==> config.mk <==
export PLATFORM = ihp-sg13g2
export DESIGN_NAME = lcd_layer_arbiter_flat
export DESIGN_NICKNAME = d
export VERILOG_FILES = /design/src/rtl/lcd_layer_arbiter_pkg.sv /design/src/rtl/lcd_layer_arbiter_if.sv /design/src/rtl/lcd_layer_arbiter_rise_detect.sv /design/src/rtl/lcd_layer_arbiter.sv /design/src/flat_wrapper.sv
export SDC_FILE = /design/constraint.sdc
export NUM_CORES = 1
export LEC_CHECK = 0
export BUFFER_PORTS_ARGS = -buffer_cell sg13g2_buf_2
export CAP_MARGIN = 20
export CORE_ASPECT_RATIO = 0.9
export CORE_MARGIN = 24
export CORE_UTILIZATION = 50
export CTS_CLUSTER_DIAMETER = 60
export CTS_CLUSTER_SIZE = 7
export DETAILED_ROUTE_END_ITERATION = 16
export PLACE_DENSITY = 0.89
export SYNTH_ARGS = -nofsm -noshare
export SYNTH_HDL_FRONTEND = slang
export SYNTH_HIERARCHICAL = 1
export SYNTH_SLANG_ARGS = --single-unit
==> constraint.sdc <==
create_clock -name i_clk -period 2.2 [get_ports i_clk]
set_input_delay 0.44 -clock i_clk [delete_from_list [all_inputs] [get_ports i_clk]]
set_output_delay 0.44 -clock i_clk [all_outputs]
set_load 0.005 [all_outputs]
==> src/rtl/lcd_layer_arbiter_pkg.sv <==
// Shared widths, state encoding and default colour for the LCD pixel-source arbiter.
package lcd_pkg;
    localparam int COLOR_W = 16;
    localparam int X_W     = 8;
    localparam int Y_W     = 7;

    localparam logic [COLOR_W-1:0] DEFAULT_BG_COLOR = 16'h0000;

    typedef enum logic [1:0] {
        ST_IDLE = 2'd0,
        ST_REQ  = 2'd1,
        ST_DONE = 2'd2
    } state_e;
endpackage

==> src/rtl/lcd_layer_arbiter_if.sv <==
// Shared request/acknowledge bus between the arbiter and its layer generators.
interface lcd_layer_arbiter_if #(
    parameter int NUM_LAYERS = 3
);
    import lcd_pkg::*;

    logic [NUM_LAYERS-1:0]         layer_req;
    logic [X_W-1:0]                layer_x;
    logic [Y_W-1:0]                layer_y;
    logic [NUM_LAYERS-1:0]         layer_ack;
    logic [NUM_LAYERS-1:0]         layer_opaque;
    logic [COLOR_W*NUM_LAYERS-1:0] layer_color;

    modport master (
        output layer_req, layer_x, layer_y,
        input  layer_ack, layer_opaque, layer_color
    );

    modport slave (
        input  layer_req, layer_x, layer_y,
        output layer_ack, layer_opaque, layer_color
    );
endinterface

==> src/rtl/lcd_layer_arbiter_rise_detect.sv <==
// Registered rising-edge detector for the driver's next_pixel request level.
module rise_detect (
    input  logic i_clk,
    input  logic i_rst,
    input  logic i_d,
    output logic o_rise
);
    logic r_q;

    always_ff @(posedge i_clk or posedge i_rst) begin
        if (i_rst) begin
            r_q <= 1'b0;
        end else begin
            r_q <= i_d;
        end
    end

    assign o_rise = i_d & ~r_q;
endmodule

==> src/rtl/lcd_layer_arbiter.sv <==
// Per-pixel layer scheduler: polls layers in priority order and returns the first opaque colour.
//   state | meaning
//   IDLE  | waiting for a pixel request (new edge or pending)
//   REQ   | querying layer r_idx, timeout counter running
//   DONE  | result just published, return to IDLE
module lcd_layer_arbiter
    import lcd_pkg::*;
#(
    parameter int                 NUM_LAYERS = 3,
    parameter logic [COLOR_W-1:0] BG_COLOR   = DEFAULT_BG_COLOR,
    parameter int                 TIMEOUT    = 15
) (
    input  logic               i_clk,
    input  logic               i_rst,
    input  logic [X_W-1:0]     i_x,
    input  logic [Y_W-1:0]     i_y,
    input  logic               i_next_pixel,
    output logic [COLOR_W-1:0] o_color,
    output logic               o_color_done,
    output logic               o_frame_start,
    output logic [15:0]        o_frame_count,
    output logic               o_busy,
    output logic               o_overrun,
    lcd_layer_arbiter_if.master lyr
);
    localparam int IDX_W = (NUM_LAYERS > 1) ? $clog2(NUM_LAYERS) : 1;
    localparam int CNT_W = (TIMEOUT > 0) ? $clog2(TIMEOUT + 1) : 1;
    localparam logic [IDX_W-1:0] LAST_IDX = IDX_W'(NUM_LAYERS - 1);
    localparam logic [CNT_W-1:0] CNT_MAX  = CNT_W'(TIMEOUT);

    localparam logic [1:0] S_IDLE = ST_IDLE;
    localparam logic [1:0] S_REQ  = ST_REQ;
    localparam logic [1:0] S_DONE = ST_DONE;

    logic [1:0]         r_state;
    logic [IDX_W-1:0]   r_idx;
    logic [CNT_W-1:0]   r_cnt;
    logic               r_pending;
    logic               w_req;
    logic               w_ack;
    logic               w_opq;
    logic [COLOR_W-1:0] w_sel_color;

    rise_detect u_rise (
        .i_clk  (i_clk),
        .i_rst  (i_rst),
        .i_d    (i_next_pixel),
        .o_rise (w_req)
    );

    assign w_ack       = lyr.layer_ack[r_idx];
    assign w_opq       = lyr.layer_opaque[r_idx];
    assign w_sel_color = lyr.layer_color[r_idx*COLOR_W +: COLOR_W];

    // Combinational so that an asynchronous reset drops the strobe immediately.
    assign lyr.layer_req = (r_state == S_REQ) ? (NUM_LAYERS'(1) << r_idx) : '0;
    assign o_busy        = (r_state != S_IDLE);

    always_ff @(posedge i_clk or posedge i_rst) begin
        if (i_rst) begin
            r_state       <= S_IDLE;
            r_idx         <= '0;
            r_cnt         <= '0;
            r_pending     <= 1'b0;
            o_color       <= '0;
            o_color_done  <= 1'b0;
            o_frame_start <= 1'b0;
            o_frame_count <= '0;
            o_overrun     <= 1'b0;
            lyr.layer_x   <= '0;
            lyr.layer_y   <= '0;
        end else begin
            o_color_done  <= 1'b0;
            o_frame_start <= 1'b0;
            case (r_state)
                S_IDLE: begin
                    if (r_pending || w_req) begin
                        lyr.layer_x <= i_x;
                        lyr.layer_y <= i_y;
                        r_idx       <= '0;
                        r_cnt       <= '0;
                        r_state     <= S_REQ;
                        // A fresh edge arriving while a pending one is consumed stays queued.
                        r_pending   <= r_pending & w_req;
                        if (i_x == '0 && i_y == '0) begin
                            o_frame_start <= 1'b1;
                            o_frame_count <= o_frame_count + 16'd1;
                        end
                    end
                end
                S_REQ: begin
                    if (w_ack && w_opq) begin
                        o_color      <= w_sel_color;
                        o_color_done <= 1'b1;
                        r_state      <= S_DONE;
                    end else if (w_ack || r_cnt == CNT_MAX) begin
                        if (r_idx == LAST_IDX) begin
                            o_color      <= BG_COLOR;
                            o_color_done <= 1'b1;
                            r_state      <= S_DONE;
                        end else begin
                            r_idx <= r_idx + 1'b1;
                            r_cnt <= '0;
                        end
                    end else begin
                        r_cnt <= r_cnt + 1'b1;
                    end
                end
                S_DONE: begin
                    r_state <= S_IDLE;
                end
                default: begin
                    r_state <= S_IDLE;
                end
            endcase
            if (r_state != S_IDLE && w_req) begin
                if (r_pending) begin
                    o_overrun <= 1'b1;
                end else begin
                    r_pending <= 1'b1;
                end
            end
        end
    end
endmodule

==> src/flat_wrapper.sv <==
// flat-port wrapper written by rule: the top's interface ports become plain ports
module lcd_layer_arbiter_flat import lcd_pkg::*;
#(
    parameter int                 NUM_LAYERS = 3,
    parameter logic [COLOR_W-1:0] BG_COLOR   = DEFAULT_BG_COLOR,
    parameter int                 TIMEOUT    = 15
)
  (i_clk, i_rst, i_x, i_y, i_next_pixel, o_color, o_color_done, o_frame_start, o_frame_count, o_busy, o_overrun, lyr_layer_req, lyr_layer_x, lyr_layer_y, lyr_layer_ack, lyr_layer_opaque, lyr_layer_color);
  lcd_layer_arbiter_if #(.NUM_LAYERS(NUM_LAYERS)) lyr_i ();
  input  logic i_clk;
  input  logic i_rst;
  input  logic [X_W-1:0] i_x;
  input  logic [Y_W-1:0] i_y;
  input  logic i_next_pixel;
  output logic [COLOR_W-1:0] o_color;
  output logic o_color_done;
  output logic o_frame_start;
  output logic [15:0] o_frame_count;
  output logic o_busy;
  output logic o_overrun;
  output wire logic [$bits(lyr_i.layer_req)-1:0] lyr_layer_req;
  output wire logic [$bits(lyr_i.layer_x)-1:0] lyr_layer_x;
  output wire logic [$bits(lyr_i.layer_y)-1:0] lyr_layer_y;
  input wire logic [$bits(lyr_i.layer_ack)-1:0] lyr_layer_ack;
  input wire logic [$bits(lyr_i.layer_opaque)-1:0] lyr_layer_opaque;
  input wire logic [$bits(lyr_i.layer_color)-1:0] lyr_layer_color;
  assign lyr_layer_req = lyr_i.layer_req;
  assign lyr_layer_x = lyr_i.layer_x;
  assign lyr_layer_y = lyr_i.layer_y;
  assign lyr_i.layer_ack = lyr_layer_ack;
  assign lyr_i.layer_opaque = lyr_layer_opaque;
  assign lyr_i.layer_color = lyr_layer_color;
  lcd_layer_arbiter #(.NUM_LAYERS(NUM_LAYERS), .BG_COLOR(BG_COLOR), .TIMEOUT(TIMEOUT)) u_core (.i_clk(i_clk), .i_rst(i_rst), .i_x(i_x), .i_y(i_y), .i_next_pixel(i_next_pixel), .o_color(o_color), .o_color_done(o_color_done), .o_frame_start(o_frame_start), .o_frame_count(o_frame_count), .o_busy(o_busy), .o_overrun(o_overrun), .lyr(lyr_i));
endmodule
# Word-level counts from Yosys, hierarchy flattened
# Index checks and enable logic that the tools add are counted.
# word_totals
reg_bits	60
input_bits	72
out_inout_bits	54
wordCells	84
# op_classes
n_addsub	3
n_lt_le_gt_ge	1
n_eq_ne	10
n_shift	2
mux	34
bitwise	3
reduce_logical	19
# ops
op	n
16-bit two-way mux	3
48-bit by 7-bit indexed part select with 16-bit output	1
16-bit by 1-bit adder with 16-bit output (second input constant)	1
2-bit two-way mux	8
4-bit two-way mux	4
1-bit two-way mux	13
3-bit inequality test (second input constant)	3
3-bit AND reduction	3
8-bit logical NOT	1
2-bit case mux with 2 select lines	2
4-bit case mux with 2 select lines	1
2-bit nonzero test	4
7-bit logical NOT	1
2-bit inequality test (second input constant)	3
5-bit AND reduction	1
4-bit by 1-bit adder with 4-bit output (second input constant)	1
1-bit binary-select mux with 2-bit select	2
4-bit == test (second input constant)	1
2-bit AND reduction	2
4-bit AND reduction	1
1-bit logical AND	3
2-bit by 3-bit < comparator with 1-bit output (second input constant)	1
3-bit two-way mux	1
1-bit by 2-bit left shift with 3-bit output (first input constant)	1
other kinds (8)	10

# Depth between registers and ports, before layout
# Gate-level depths: netlist (run 1).
# depth
depth_word	7
ltp_mapped	7
depth_no_buf	6

# Modules after synthesis
# The synthesis (run 1) kept the hierarchy.
# modules_own_cells
module	n_inst	cells_each	area_per_inst_um2
lcd_layer_arbiter	1	264	5253.8
rise_detect	1	3	67.1

# Worst setup path after synthesis (run 1)
# No wires, ideal clock.
# synth_timing
path_type	input to register
from	input port i_next_pixel
to	register u_core.o_frame_count[12]
setup_ns	0.123
t_arrival_ns	1.352
t_required_ns	2.077
setup_slack_ns	0.725
path_stages	6
n_path_buf	0
path_cell_list	nor2b_2 nor2_1 nand3b_1 nor4_2 nand4_1 xnor2_1
# synth_via
elab_chain_len	3
# synth_rtl
element	line	text
from (decl)	flat_wrapper.sv:14	input logic i_next_pixel;
1-bit AND	lcd_layer_arbiter_rise_detect.sv:18	assign o_rise = i_d & ~r_q;
1-bit logical OR	lcd_layer_arbiter.sv:77	if (r_pending || w_req) begin
3-bit AND reduction (no line)	-	
to (signal assigned)	lcd_layer_arbiter.sv:87	o_frame_count <= o_frame_count + 16'd1;
to (decl)	lcd_layer_arbiter.sv:21	output logic [15:0] o_frame_count,
# Every way passes these cells.
# A chain may end at the register's enable or synchronous reset.

# Final worst setup path (run 1)
# layout_timing
from	register u_core.r_state[1]
to	output port lyr_layer_req[1]
# layout_via
elab_chain_len	2
# layout_rtl
element	line	text
from (decl)	lcd_layer_arbiter.sv:35	logic [1:0] r_state;
from (signal assigned)	lcd_layer_arbiter.sv:61	r_state <= S_IDLE;
from (signal assigned)	lcd_layer_arbiter.sv:82	r_state <= S_REQ;
from (signal assigned)	lcd_layer_arbiter.sv:95	r_state <= S_DONE;
2-bit by 1-bit == test with 1-bit output	lcd_layer_arbiter.sv:56	assign lyr.layer_req = (r_state == S_REQ) ? (NUM_LAYERS'(1) << r_idx) : '0;
3-bit two-way mux	lcd_layer_arbiter.sv:56	
to (decl)	flat_wrapper.sv:21	output wire logic [$bits(lyr_i.layer_req)-1:0] lyr_layer_req;
# Every way passes these cells.

==> summary.md, run 1 <==
| Metric | Value |
|---|---|
| Status | `complete, but fails checks` |
| Share of cells above drive strength 1 | `35.4%` |
| Commonest non-fill, non-tap cell in the layout | `buf_2` |
| Final worst slack | `426 ps` |
| Clock tree buffer depth | `2` |
| CTS tree | `built` |
| Tcrit/Tclk final | `80.6%` |
| WP data arrival | `1330 ps` |
| Worst Tran Pin Value | `355 ps` |
| Critical-path top delay cell | `nand2b_1` |
| Most frequent cells in the layout | `buf_2 (125), dfrbpq_1 (60), mux2_1 (36), o21ai_1 (35), buf_1 (24)` |
| Lkg Pwr | `257 nW` |
| Relative slew margins | `85.8%` |
| I/O Buffers | `125` |
| Crit start category | `flop` |
| Diode count | `0` |
| GRT Total Usage | `7.65%` |
| Max stage delay on crit path | `250 ps` |
| Via count | `2558` |
| Cell breakdown of the critical path | `nand2b_1, buf_1, nor3_1, buf_2` |
| Final WL | `12700 um` |
| Die width | `157 um` |
| Syn_nets | `339` |
| Setup violations, final | `0` |
| F_max | `564 MHz` |
| Final worst path period need | `1770 ps` |
| DPL Wire Length | `10500 um` |
| Final Hold Viols | `0` |
| Count of hold buffers inserted by post-cts repair | `0` |
| Area Overhead vs Synth | `30.4%` |
| Initial Util | `51.9%` |
| Synthesized area per cell | `19.9 um^2` |
| Mapped Area | `5320 um^2` |
| Core footprint | `10300 um^2` |
| DP Worst Slack | `436 ps` |
| Max-cap violations | `0` |
| CTS Buf Count | `17` |
| Unrepaired setup endpoints after global routing | `false` |
| Netlist cell types | `28` |
| Synth warn | `5` |
| Required @ worst endpoint | `1760 ps` |
| WHS | `208 ps` |
| Routability cong. | `0.607` |
| DRC violations left | `0` |
| Max VDD drop | `4.07 mV` |
| Cells after synthesis | `267` |
| Clock Skew | `4.02 ps` |
| Nets@finish | `494` |
| Setup crit end kind | `output pin` |
| I/O pins | `126` |
| Max-slew violations | `0` |
| Post-CTS Setup Repair Bufs | `0` |
| Class of the worst hold path | `in -> reg` |
| Total congestion overflow | `0` |
| Metal4 wire len | `193 um` |
| #FFs+latches synth | `60` |
| Cell Rows | `25` |
| Reg clk slew, reported paths | `30 ps` |
| Metal2 WL | `6190 um` |
| Setup TNS | `0 ps` |
| Clock Sinks | `60` |
| Die height | `146 um` |
| Register area share after synthesis | `55.2%` |
| DRT iter0 DRCs | `126` |
| Number of vias per cell | `6.03` |
| Final ANT Viol Nets | `0` |
| Die area | `22900 um^2` |
| Metal3 wire length | `6350 um` |
| PwrDens | `594 nW/um^2` |
| First-pass GRT wire length | `19100 um` |
| Root buf cell | `buf_4` |
| Max-fanout violation count | `1` |
| Post-cts sizing count | `0` |
| DR WL/cell | `30.0 um` |
| Critical path type | `reg -> out` |
| Largest net degree at the start of global routing | `17` |
| Tapcell Cnt | `0` |
| Violated checks | `fanout limit` |
| Vias in the first global route | `2786` |
| DR pass1 iterations | `4` |
| Filler cells | `491` |
| Worst-Skew Late Latency | `330 ps` |
| CTS H-tree depth | `4` |
| Maximum fanout along the worst path | `8` |
| Total power | `4.12 mW` |
| Antenna violations before repair | `0` |
report_power, final:
| part | switching, mW | total (mW) | internal, mW |
|---|---|---|---|
| logic | 0.609 | 1.19 | 0.584 |
| registers | 0.132 | 2.08 | 1.94 |
| clock network | 0.303 | 0.854 | 0.552 |
| total | 1.04 | 4.12 | 3.08 |
path summary, 6_finish.rpt:
kind / endpoint / from / cells after the start / slack (ps)
max in group asynchronous: u_core/o_color[2] / i_rst / 4 / 1260
max: lyr_layer_req[1] / u_core/r_state[1] / 4 / 430
min in group asynchronous: u_core/u_rise/r_q / i_rst / 2 / 310
min: u_core/u_rise/r_q / i_next_pixel / 1 / 210
min reg2reg: u_core/o_overrun / u_core/o_overrun / 1 / 280
max reg2reg: u_core/o_color[8] / u_core/r_idx[1] / 8 / 640
per-stage QoR:
stage,cells,area [um^2],util (%)
finish,424,6940,67.7
global placement,403,6530,63.7
floorplan,267,5320,-
CTS,424,6940,67.7
global route,424,6940,67.7
detailed placement,403,6530,63.7
kinds of logic (layout without fill, tap and decap cells):
family	after synthesis	after routing	share of synthesized area, %
AND/OR/NAND/NOR	68	68	13.0
AO/OA/AOI/OAI	65	65	12.1
flip-flops	60	60	55.2
multiplexers	36	36	12.3
buffers and inverters	21	178	2.76
XOR/XNOR	17	17	4.64
sequential cells by signal, summed over array words and instances, names as in the netlist:
register	cells
u_core/o_overrun	1
u_core/r_idx	2
u_core/o_frame_count	16
u_core/o_color_done	1
u_core/lyr.layer_y	7
u_core/r_pending	1
u_core/r_state	2
u_core/u_rise/r_q	1
u_core/lyr.layer_x	8
u_core/r_cnt	4
u_core/o_frame_start	1
u_core/o_color	16
synthesized netlist by cell type:
cell	n	area, um^2
a21o_1	4	50.8
a21oi_1	6	54.4
a221oi_1	1	14.5
a22oi_1	19	206
and2_1	3	27.2
and3_1	1	12.7
and4_1	3	43.5
buf_1	8	58.1
buf_2	5	45.4
dfrbpq_1	60	2940
inv_1	8	43.5
mux2_1	36	653
nand2_1	13	94.3
nand2b_1	6	54.4
nand3_1	7	63.5
nand3b_1	1	12.7
nand4_1	6	65.3
nor2_1	7	50.8
nor2_2	1	10.9
nor2b_1	4	36.3
nor2b_2	2	25.4
nor3_1	7	63.5
nor4_2	5	109
o21ai_1	35	318
or2_1	1	9.07
or3_1	1	12.7
xnor2_1	14	203
xor2_1	3	43.5
critical path, delay by kind of cell (launching register included):
kind                   cells  cell delay, ps
buffers and inverters      2             340
flip-flops                 1             220
AND/OR/NAND/NOR            2             440
layer usage:
metal | part of all wire, % | track usage [%] | vias to the layer above
Metal1 | - | - | 1326
Metal2 | 49 | 17.6 | 1180
Metal3 | 50 | 13.4 | 52
Metal4 | 1.5 | 0 | 0
Metal5 | 0 | 0 | -
layout make-up:
cell class | instances | area (um^2) | share of cell area, %
flip-flops and latches | 60 | 2940 | 42.4
multi-input cells | 186 | 2240 | 32.2
repair buffers | 149 | 1310 | 18.8
clock buffers | 17 | 392 | 5.65
inverters | 8 | 43.5 | 0.627
clock inverters | 4 | 21.8 | 0.314
(Power assumes the default switching activity.)
==> run 2, diff against run 1 <==
--- a/config.mk
+++ b/config.mk
@@ -5,15 +5,16 @@
 export SDC_FILE = /design/constraint.sdc
 export NUM_CORES = 1
 export LEC_CHECK = 0
+export ABC_AREA = 1
 export BUFFER_PORTS_ARGS = -buffer_cell sg13g2_buf_2
 export CAP_MARGIN = 20
 export CORE_ASPECT_RATIO = 0.9
 export CORE_MARGIN = 24
-export CORE_UTILIZATION = 50
+export CORE_UTILIZATION = 45
 export CTS_CLUSTER_DIAMETER = 60
 export CTS_CLUSTER_SIZE = 7
 export DETAILED_ROUTE_END_ITERATION = 16
-export PLACE_DENSITY = 0.89
+export PLACE_DENSITY = 0.85
 export SYNTH_ARGS = -nofsm -noshare
 export SYNTH_HDL_FRONTEND = slang
 export SYNTH_HIERARCHICAL = 1
==> constraint.sdc (replaced) <==
create_clock -name i_clk -period 1.55 [get_ports i_clk]
set_input_delay 0.31 -clock i_clk [delete_from_list [all_inputs] [get_ports i_clk]]
set_output_delay 0.31 -clock i_clk [all_outputs]
set_load 0.005 [all_outputs]
==> run 2 against run 1 <==
Effect of this change:
- the run still ends with fanout limit unresolved
- global-route usage decreased by 0.26 points
- routed wire length increased by 7.0%
- sequential share of layout area decreased by 1.4 points
- utilization decreased by 3.9 points
- combinational power increased by 37%
- count of clock-buffer cells in the layout unchanged
- register-to-register slack got worse by 530 ps
- sequential power increased by 40%
- non-clock buffer count increased by 23
- die area increased by 7.8%
- cell count increased by 26%
==> summary.md, run 2 <==
| Metric | Value |
|---|---|
| Status | `complete, but fails checks (unchanged)` |
| Violated checks | `fanout limit (unchanged)` |
| #FFs+latches synth | `60 (unchanged)` |
| Top cell type's share of synthesized area | `55.1% (was 55.2%)` |
| DR pass1 iterations | `4 (unchanged)` |
| Register area share after synthesis | `55.1% (was 55.2%)` |
| Worst R2R Path Depth | `9 (was 8)` |
| Total congestion overflow | `0 (unchanged)` |
| Critical Path Source | `u_core/o_frame_count[2] (was u_core/r_state[1])` |
| Final ANT Viol Nets | `0 (unchanged)` |
| FF-to-FF Start | `u_core/o_frame_count[2] (was u_core/r_idx[1])` |
| Max VDD drop | `18.4 mV (was 4.07 mV)` |
| Worst-Skew Late Latency | `330 ps (about the same)` |
| Die height | `151 um (was 146 um)` |
| Class of the worst hold path | `in -> reg (unchanged)` |
| Metal3 wire length | `5820 um (was 6350 um)` |
| Syn_nets | `425 (was 339)` |
| Required @ worst endpoint | `1760 ps (about the same)` |
| Finished Cell Area | `7190 um^2 (was 6940 um^2)` |
| Dpl cells | `508 (was 403)` |
| Cell-internal power | `4.26 mW (was 3.08 mW)` |
| Nets@finish | `606 (was 494)` |
| Relative slew margins | `90.8% (was 85.8%)` |
| Most used flip-flop cell after synthesis | `dfrbpq_1 (unchanged)` |
| Most frequent cells in the layout | `buf_2 (129), nand2_1 (77), dfrbpq_1 (58), inv_1 (49), nand3_1 (43) (was buf_2 (125), dfrbpq_1 (60), mux2_1 (36), o21ai_1 (35), buf_1 (24))` |
| Tapcell Cnt | `0 (unchanged)` |
| Min-Delay Endpoint | `u_core/u_rise/r_q (unchanged)` |
| DRC violations left | `0 (unchanged)` |
| DP Area | `6690 um^2 (was 6530 um^2)` |
| DR WL/cell | `25.4 um (was 30.0 um)` |
| Final worst path period need | `1440 ps` |
| Setup crit end kind | `flop (was output pin)` |
| I/O pins | `126 (unchanged)` |
| Hold path startpoint | `i_next_pixel (unchanged)` |
| DRT iter0 DRCs | `130 (was 126)` |
| First-pass GRT wire length | `20200 um (was 19100 um)` |
| CTS Buf Count | `17 (unchanged)` |
| Area Overhead vs Synth | `34.7% (was 30.4%)` |
| Cell Rows | `26 (was 25)` |
| WHS | `77.2 ps (was 208 ps)` |
| Root buf cell | `buf_4 (unchanged)` |
| Most frequent cell after synthesis | `nand2_1 (was dfrbpq_1)` |
| F_max | `693 MHz` |
| CP bufs+invs | `0 (was 2)` |
| DPL Wire Length | `11300 um (was 10500 um)` |
| Largest net degree at the start of global routing | `17 (unchanged)` |
| Clock Skew | `6.13 ps (was 4.02 ps)` |
| Maximum fanout along the worst path | `4 (was 8)` |
| Core Util, Final | `63.8% (was 67.7%)` |
| Max-cap violations | `0 (unchanged)` |
| GRT Total Usage | `7.39% (was 7.65%)` |
| Number of vias per cell | `5.30 (was 6.03)` |
| Cell breakdown of the critical path | `nand2_1, nor2_1, nand4_1, nor3_2, nand3_1, nor2_1, nand3_1, nand2_1, nand2_1 (was nand2b_1, buf_1, nor3_1, buf_2)` |
| Routability cong. | `0.574 (was 0.607)` |
| Total power | `5.78 mW (was 4.12 mW)` |
| Critical path type | `reg -> reg (was reg -> out)` |
| Largest cells by area after synthesis | `dfrbpq_1 (55%), nand2_1 (11%), nand3_1 (7.3%) (was dfrbpq_1 (55%), mux2_1 (12%), o21ai_1 (6.0%))` |
| Metal4 wire len | `246 um (was 193 um)` |
| CTS H-tree depth | `4 (unchanged)` |
| Netlist cell types | `23 (was 28)` |
| Final worst slack | `108 ps (was 426 ps)` |
| CTS tree | `built (unchanged)` |
| Setup violations, final | `0 (unchanged)` |
| Core footprint | `11300 um^2 (was 10300 um^2)` |
| Final Hold Viols | `0 (unchanged)` |
| Hold path depth | `1 (unchanged)` |
| Synthesized area per cell | `15.1 um^2 (was 19.9 um^2)` |
| Max-fanout violation count | `1 (unchanged)` |
| Worst Tran Pin Value | `230 ps (was 355 ps)` |
| Top cells by count, synth | `nand2_1 (79), dfrbpq_1 (60), inv_1 (46) (was dfrbpq_1 (60), mux2_1 (36), o21ai_1 (35))` |
| Lkg Pwr | `303 nW (was 257 nW)` |
| Metal2 WL | `7540 um (was 6190 um)` |
| Psw | `1.52 mW (was 1.04 mW)` |
| Vias in the first global route | `2837 (was 2786)` |
| Most frequent CP cell | `nand2_1` |
| Reg-to-reg endpoint | `u_core/o_frame_count[14] (was u_core/o_color[8])` |
| Initial Util | `47.3% (was 51.9%)` |
| Share of cells above drive strength 1 | `30.8% (was 35.4%)` |
| Final WL | `13600 um (was 12700 um)` |
| PwrDens | `803 nW/um^2 (was 594 nW/um^2)` |
| Max-slew violations | `0 (unchanged)` |
| Clk pwr share | `21.1% (was 20.7%)` |
| R2R Setup Slk | `110 ps (was 640 ps)` |
| Clock Sinks | `60 (unchanged)` |
| Die area | `24600 um^2 (was 22900 um^2)` |
| I/O Buffers | `125 (unchanged)` |
| Commonest non-fill, non-tap cell in the layout | `buf_2 (unchanged)` |
| Clock tree buffer depth | `2 (unchanged)` |
| WP data arrival | `1650 ps (was 1330 ps)` |
| Tcrit/Tclk final | `93.1%` |
| Biggest registers after layout | `u_core/o_color (16), u_core/o_frame_count (16), u_core/lyr.layer_x (8) (unchanged)` |
| Antenna violations before repair | `0 (unchanged)` |
| Die width | `163 um (was 157 um)` |
| Max stage delay on crit path | `220 ps (was 250 ps)` |
| Setup TNS | `0 ps (unchanged)` |
| Cells after synthesis | `353 (was 267)` |
| Via count | `2841 (was 2558)` |
| Diode count | `0 (unchanged)` |
| Seq pwr share | `50.6% (was 50.3%)` |
| Mapped Area | `5340 um^2 (was 5320 um^2)` |
| Count of hold buffers inserted by post-cts repair | `0 (unchanged)` |
| Final Non-Filler Cells | `536 (was 424)` |
| Sw Share | `26.3% (was 25.3%)` |
| Critical-path top delay cell | `dfrbpq_1 (was nand2b_1)` |
| Reg clk slew, reported paths | `30 ps (about the same)` |
| Combinational share of power | `28.3% (was 28.9%)` |
| DP Worst Slack | `39.2 ps (was 436 ps)` |
| Largest area contributor in the synthesized netlist | `dfrbpq_1 (unchanged)` |
| CP delay by family, top | `simple AND/OR/NAND/NOR gates (unchanged)` |
| Synth warn | `5 (unchanged)` |
| Crit start category | `flop (unchanged)` |
-- run 2: changes by cell type after synthesis, sizes merged, moves of 19 or more --
cell,previous run,this run
mux2,36,1
nand2,13,79
nand3,7,43
inv,8,50
a22oi,19,0
nor2,8,33
-- run 2: kinds of logic after synthesis --
family / Yosys count / share of synthesized area, %
XOR/XNOR: 14 / 3.81
AND/OR/NAND/NOR: 177 / 27.1
buffers and inverters: 60 / 6.76
multiplexers: 1 / 0.340
flip-flops: 60 / 55.1
AO/OA/AOI/OAI: 41 / 6.97
-- run 2: worst max path at each step --
stage,cells after the start,end
finish,9,u_core/o_frame_count[14]
global route,9,u_core/o_frame_count[15]
CTS,11,u_core/o_color[10]
detailed placement,11,u_core/o_color[10]
global placement,12,u_core/o_frame_count[11]
floorplan,11,u_core/o_frame_count[14]
-- run 2: power by group through the flow --
| stage | Sequential, mW | Clock, mW | Combinational, mW |
|---|---|---|---|
| 2_1_floorplan | 2.92 | 0 | 0.842 |
| 3_3_place_gp | 2.92 | 0 | 1.54 |
| 3_5_place_dp | 2.94 | 0 | 1.60 |
| 4_1_cts | 2.92 | 1.24 | 1.60 |
| 5_1_grt | 2.96 | 1.32 | 1.86 |
| 6_report | 2.92 | 1.22 | 1.63 |
-- run 2: per-layer routing --
metal / up-vias / GRT usage [%] / share of wire, %
Metal1: 1549 / - / -
Metal2: 1226 / 19.0 / 55
Metal3: 66 / 11.3 / 43
Metal4: 0 / 0 / 1.8
Metal5: - / 0 / 0
-- run 2: final cells by class --
| cell class | instances | area (um^2) |
|---|---|---|
| timing repair buffer | 172 | 1490 |
| sequential | 60 | 2940 |
| clock buffer | 17 | 392 |
| inverter | 50 | 281 |
| clock inverter | 4 | 21.8 |
| multi-input combinational | 233 | 2060 |
| fill | 578 | 4080 |
-- run 2: timing repair --
item / CTS / global route
setup buffers: 0 / 7
endpoints found under the setup margin: 0 / 14
gates resized for setup: 0 / 9
==> run 3, diff against run 2 <==
--- a/config.mk
+++ b/config.mk
@@ -6,16 +6,15 @@
 export NUM_CORES = 1
 export LEC_CHECK = 0
 export ABC_AREA = 1
-export BUFFER_PORTS_ARGS = -buffer_cell sg13g2_buf_2
 export CAP_MARGIN = 20
 export CORE_ASPECT_RATIO = 0.9
 export CORE_MARGIN = 24
-export CORE_UTILIZATION = 45
+export CORE_UTILIZATION = 55
 export CTS_CLUSTER_DIAMETER = 60
 export CTS_CLUSTER_SIZE = 7
 export DETAILED_ROUTE_END_ITERATION = 16
-export PLACE_DENSITY = 0.85
+export DONT_BUFFER_PORTS = 1
+export PLACE_DENSITY = 0.84
 export SYNTH_ARGS = -nofsm -noshare
 export SYNTH_HDL_FRONTEND = slang
-export SYNTH_HIERARCHICAL = 1
 export SYNTH_SLANG_ARGS = --single-unit
==> run 3 against run 2 <==
Effect of this change:
- utilization increased by 0.97 points
- clock power barely moved
- critical path depth down 1
- global-route usage barely moved
- first-iteration DRC count grew 46%
- synthesized cell count shrank 16%
- register-to-register slack better by 160 ps
- the run still ends with fanout limit unresolved
- worst hold slack better by 30 ps
- flip-flop and latch count did not move
- non-clock buffer count decreased by 143
- die area is 14% lower
==> summary.md, run 3 <==
| Metric | Value |
|---|---|
| Final Hold Viols | `0 (unchanged)` |
| Vias in the first global route | `2247 (was 2837)` |
| Lkg Pwr | `234 nW (was 303 nW)` |
| Tapcell Cnt | `0 (unchanged)` |
| Max-fanout violation count | `1 (unchanged)` |
| CTS Buf Count | `17 (unchanged)` |
| Cells after synthesis | `297 (was 353)` |
| DP Area | `5330 um^2 (was 6690 um^2)` |
| CTS tree | `built (unchanged)` |
| Class of the worst hold path | `in -> reg (unchanged)` |
| Die width | `150 um (was 163 um)` |
| Max VDD drop | `8.61 mV (was 18.4 mV)` |
| PwrDens | `907 nW/um^2 (was 803 nW/um^2)` |
| First-pass GRT wire length | `16600 um (was 20200 um)` |
| Clock Skew | `3.30 ps (was 6.13 ps)` |
| Setup crit end kind | `flop (unchanged)` |
| Unrepaired setup endpoints after global routing | `false` |
| Setup TNS | `0 ps (unchanged)` |
| Largest area contributor in the synthesized netlist | `dfrbpq_1 (unchanged)` |
| Initial Util | `58.5% (was 47.3%)` |
| DP Worst Slack | `222 ps (was 39.2 ps)` |
| Filler cells | `421 (was 578)` |
| Share of cells above drive strength 1 | `11.9% (was 30.8%)` |
| Mapped Area | `5200 um^2 (was 5340 um^2)` |
| Multi-input gate area | `2010 um^2 (was 2060 um^2)` |
| Total power | `5.22 mW (was 5.78 mW)` |
| Final ANT Viol Nets | `0 (unchanged)` |
| GRT Total Usage | `7.38% (was 7.39%)` |
| Status | `complete, but fails checks (unchanged)` |
| Final worst path period need | `1280 ps (was 1440 ps)` |
| Register area share after synthesis | `56.5% (was 55.1%)` |
| Cell Rows | `23 (was 26)` |
| Register area | `2940 um^2 (about the same)` |
| Reg clk slew, reported paths | `30 ps (about the same)` |
| Violated checks | `fanout limit (unchanged)` |
| Setup violations, final | `0 (unchanged)` |
| Worst-Skew Late Latency | `320 ps (was 330 ps)` |
| Most used flip-flop cell after synthesis | `dfrbpq_1 (unchanged)` |
| Core Util, Final | `64.7% (was 63.8%)` |
| WP data arrival | `1480 ps (was 1650 ps)` |
| CTS H-tree depth | `4 (unchanged)` |
| Critical path type | `reg -> reg (unchanged)` |
| Largest net degree at the start of global routing | `17 (unchanged)` |
| Diode count | `0 (unchanged)` |
| Most frequent cell after synthesis | `dfrbpq_1 (was nand2_1)` |
| Final worst slack | `266 ps (was 108 ps)` |
| I/O Buffers | `0 (was 125)` |
| DR WL/cell | `33.6 um (was 25.4 um)` |
| Commonest non-fill, non-tap cell in the layout | `dfrbpq_1 (was buf_2)` |
| Core footprint | `8890 um^2 (was 11300 um^2)` |
| Synth warn | `1 (was 5)` |
| Finished Cell Area | `5760 um^2 (was 7190 um^2)` |
| Die height | `140 um (was 151 um)` |
| DPL Wire Length | `9310 um (was 11300 um)` |
| Top cell type's share of synthesized area | `56.5% (was 55.1%)` |
| Worst Tran Pin Value | `273 ps (was 230 ps)` |
| Antenna violations before repair | `0 (unchanged)` |
| #FFs+latches synth | `60 (unchanged)` |
| Largest cells by area after synthesis | `dfrbpq_1 (57%), nand3_1 (5.1%), a221oi_1 (4.5%) (was dfrbpq_1 (55%), nand2_1 (11%), nand3_1 (7.3%))` |
| Required @ worst endpoint | `1750 ps (was 1760 ps)` |
| F_max | `779 MHz (was 693 MHz)` |
| Max-slew violations | `0 (unchanged)` |
| Max-cap violations | `0 (unchanged)` |
| Number of vias per cell | `6.40 (was 5.30)` |
| Final Non-Filler Cells | `337 (was 536)` |
| I/O pins | `126 (unchanged)` |
| Via count | `2157 (was 2841)` |
| Syn_nets | `369 (was 425)` |
| DR pass1 iterations | `4 (unchanged)` |
| Clock Sinks | `60 (unchanged)` |
| Final WL | `11300 um (was 13600 um)` |
| Crit start category | `flop (unchanged)` |
| Routability cong. | `0.602 (was 0.574)` |
| Synthesized area per cell | `17.5 um^2 (was 15.1 um^2)` |
| WHS | `107 ps (was 77.2 ps)` |
| Netlist cell types | `27 (was 23)` |
| DRT iter0 DRCs | `190 (was 130)` |
| Biggest registers after layout | `u_core.o_color (16), u_core.o_frame_count (16), u_core.lyr.layer_x (8) (was u_core/o_color (16), u_core/o_frame_count (16), u_core/lyr.layer_x (8))` |
| Most frequent cells in the layout | `dfrbpq_1 (60), inv_1 (29), nand3_1 (29), nand2_1 (28), buf_1 (26) (was buf_2 (129), nand2_1 (77), dfrbpq_1 (58), inv_1 (49), nand3_1 (43))` |
| Maximum fanout along the worst path | `8 (was 4)` |
| Die area | `21100 um^2 (was 24600 um^2)` |
| Top cells by count, synth | `dfrbpq_1 (60), nand3_1 (29), nand2_1 (28) (was nand2_1 (79), dfrbpq_1 (60), inv_1 (46))` |
| Relative slew margins | `89.1% (was 90.8%)` |
| Area Overhead vs Synth | `10.7% (was 34.7%)` |
| Post-cts sizing count | `0 (unchanged)` |
| Total congestion overflow | `0 (unchanged)` |
| DRC violations left | `0 (unchanged)` |
| Root buf cell | `buf_4 (unchanged)` |
| Nets@finish | `407 (was 606)` |
| Tcrit/Tclk final | `82.9% (was 93.1%)` |
| Clock tree buffer depth | `2 (unchanged)` |
| Dpl cells | `315 (was 508)` |
## run 3: kinds of logic after synthesis
logic type	Yosys count	synth area share, %
AOI/OAI and AO/OA	52	10.9
xor gates and xnor gates	13	3.63
DFF	60	56.5
muxes	9	3.14
and+or+nand+nor	124	21.0
buffers and inverters	39	4.82
## run 3: path summary, 6_finish.rpt
| path | from | to | slack [ps] | depth (start not counted) |
|---|---|---|---|---|
| max | u_core.r_idx[1] | u_core.o_color[0] | 270 | 8 |
| min | i_x[5] | u_core.lyr.layer_x[5] | 110 | 2 |
| max reg2reg | u_core.r_idx[1] | u_core.o_color[0] | 270 | 8 |
| min reg2reg | u_core.o_frame_count[2] | u_core.o_frame_count[2] | 310 | 1 |
| max in group asynchronous | i_rst | u_core.lyr.layer_x[1] | 930 | 3 |
| min in group asynchronous | i_rst | u_core.r_state[1] | 180 | 1 |
## run 3: layer usage
metal,vias to the layer above,track usage [%],wire [um]
Metal5,-,0,0
Metal2,987,16.9,5580
Metal3,35,12.9,5600
Metal4,0,0,155
Metal1,1135,-,-
## run 3: repair_timing
action                    4_1_cts  5_1_grt
hold endpoints to repair        0        1
setup buffers                   0        0
hold buffers                    0        1
## run 3: where the power goes
part	internal (mW)	switching, mW
combinational	0.429	0.615
clock	0.782	0.426
sequential	2.73	0.240
## run 3: critical path, stage by stage (launching register included)
cell	delay (ps)
dfrbpq_1	220
inv_1	60
nor2_2	130
nand2_1	90
nand3_1	80
nand3_1	250
buf_1	200
nand3_1	80
o21ai_1	60
## run 3: final cells by class
type                            instances  area share (%)
Clock buffer                           17            6.81
Clock inverter                          4           0.378
Inverter                               29            2.93
Multi-Input combinational cell        198            34.9
Sequential cell                        60            51.1
Timing Repair Buffer                   29            3.88
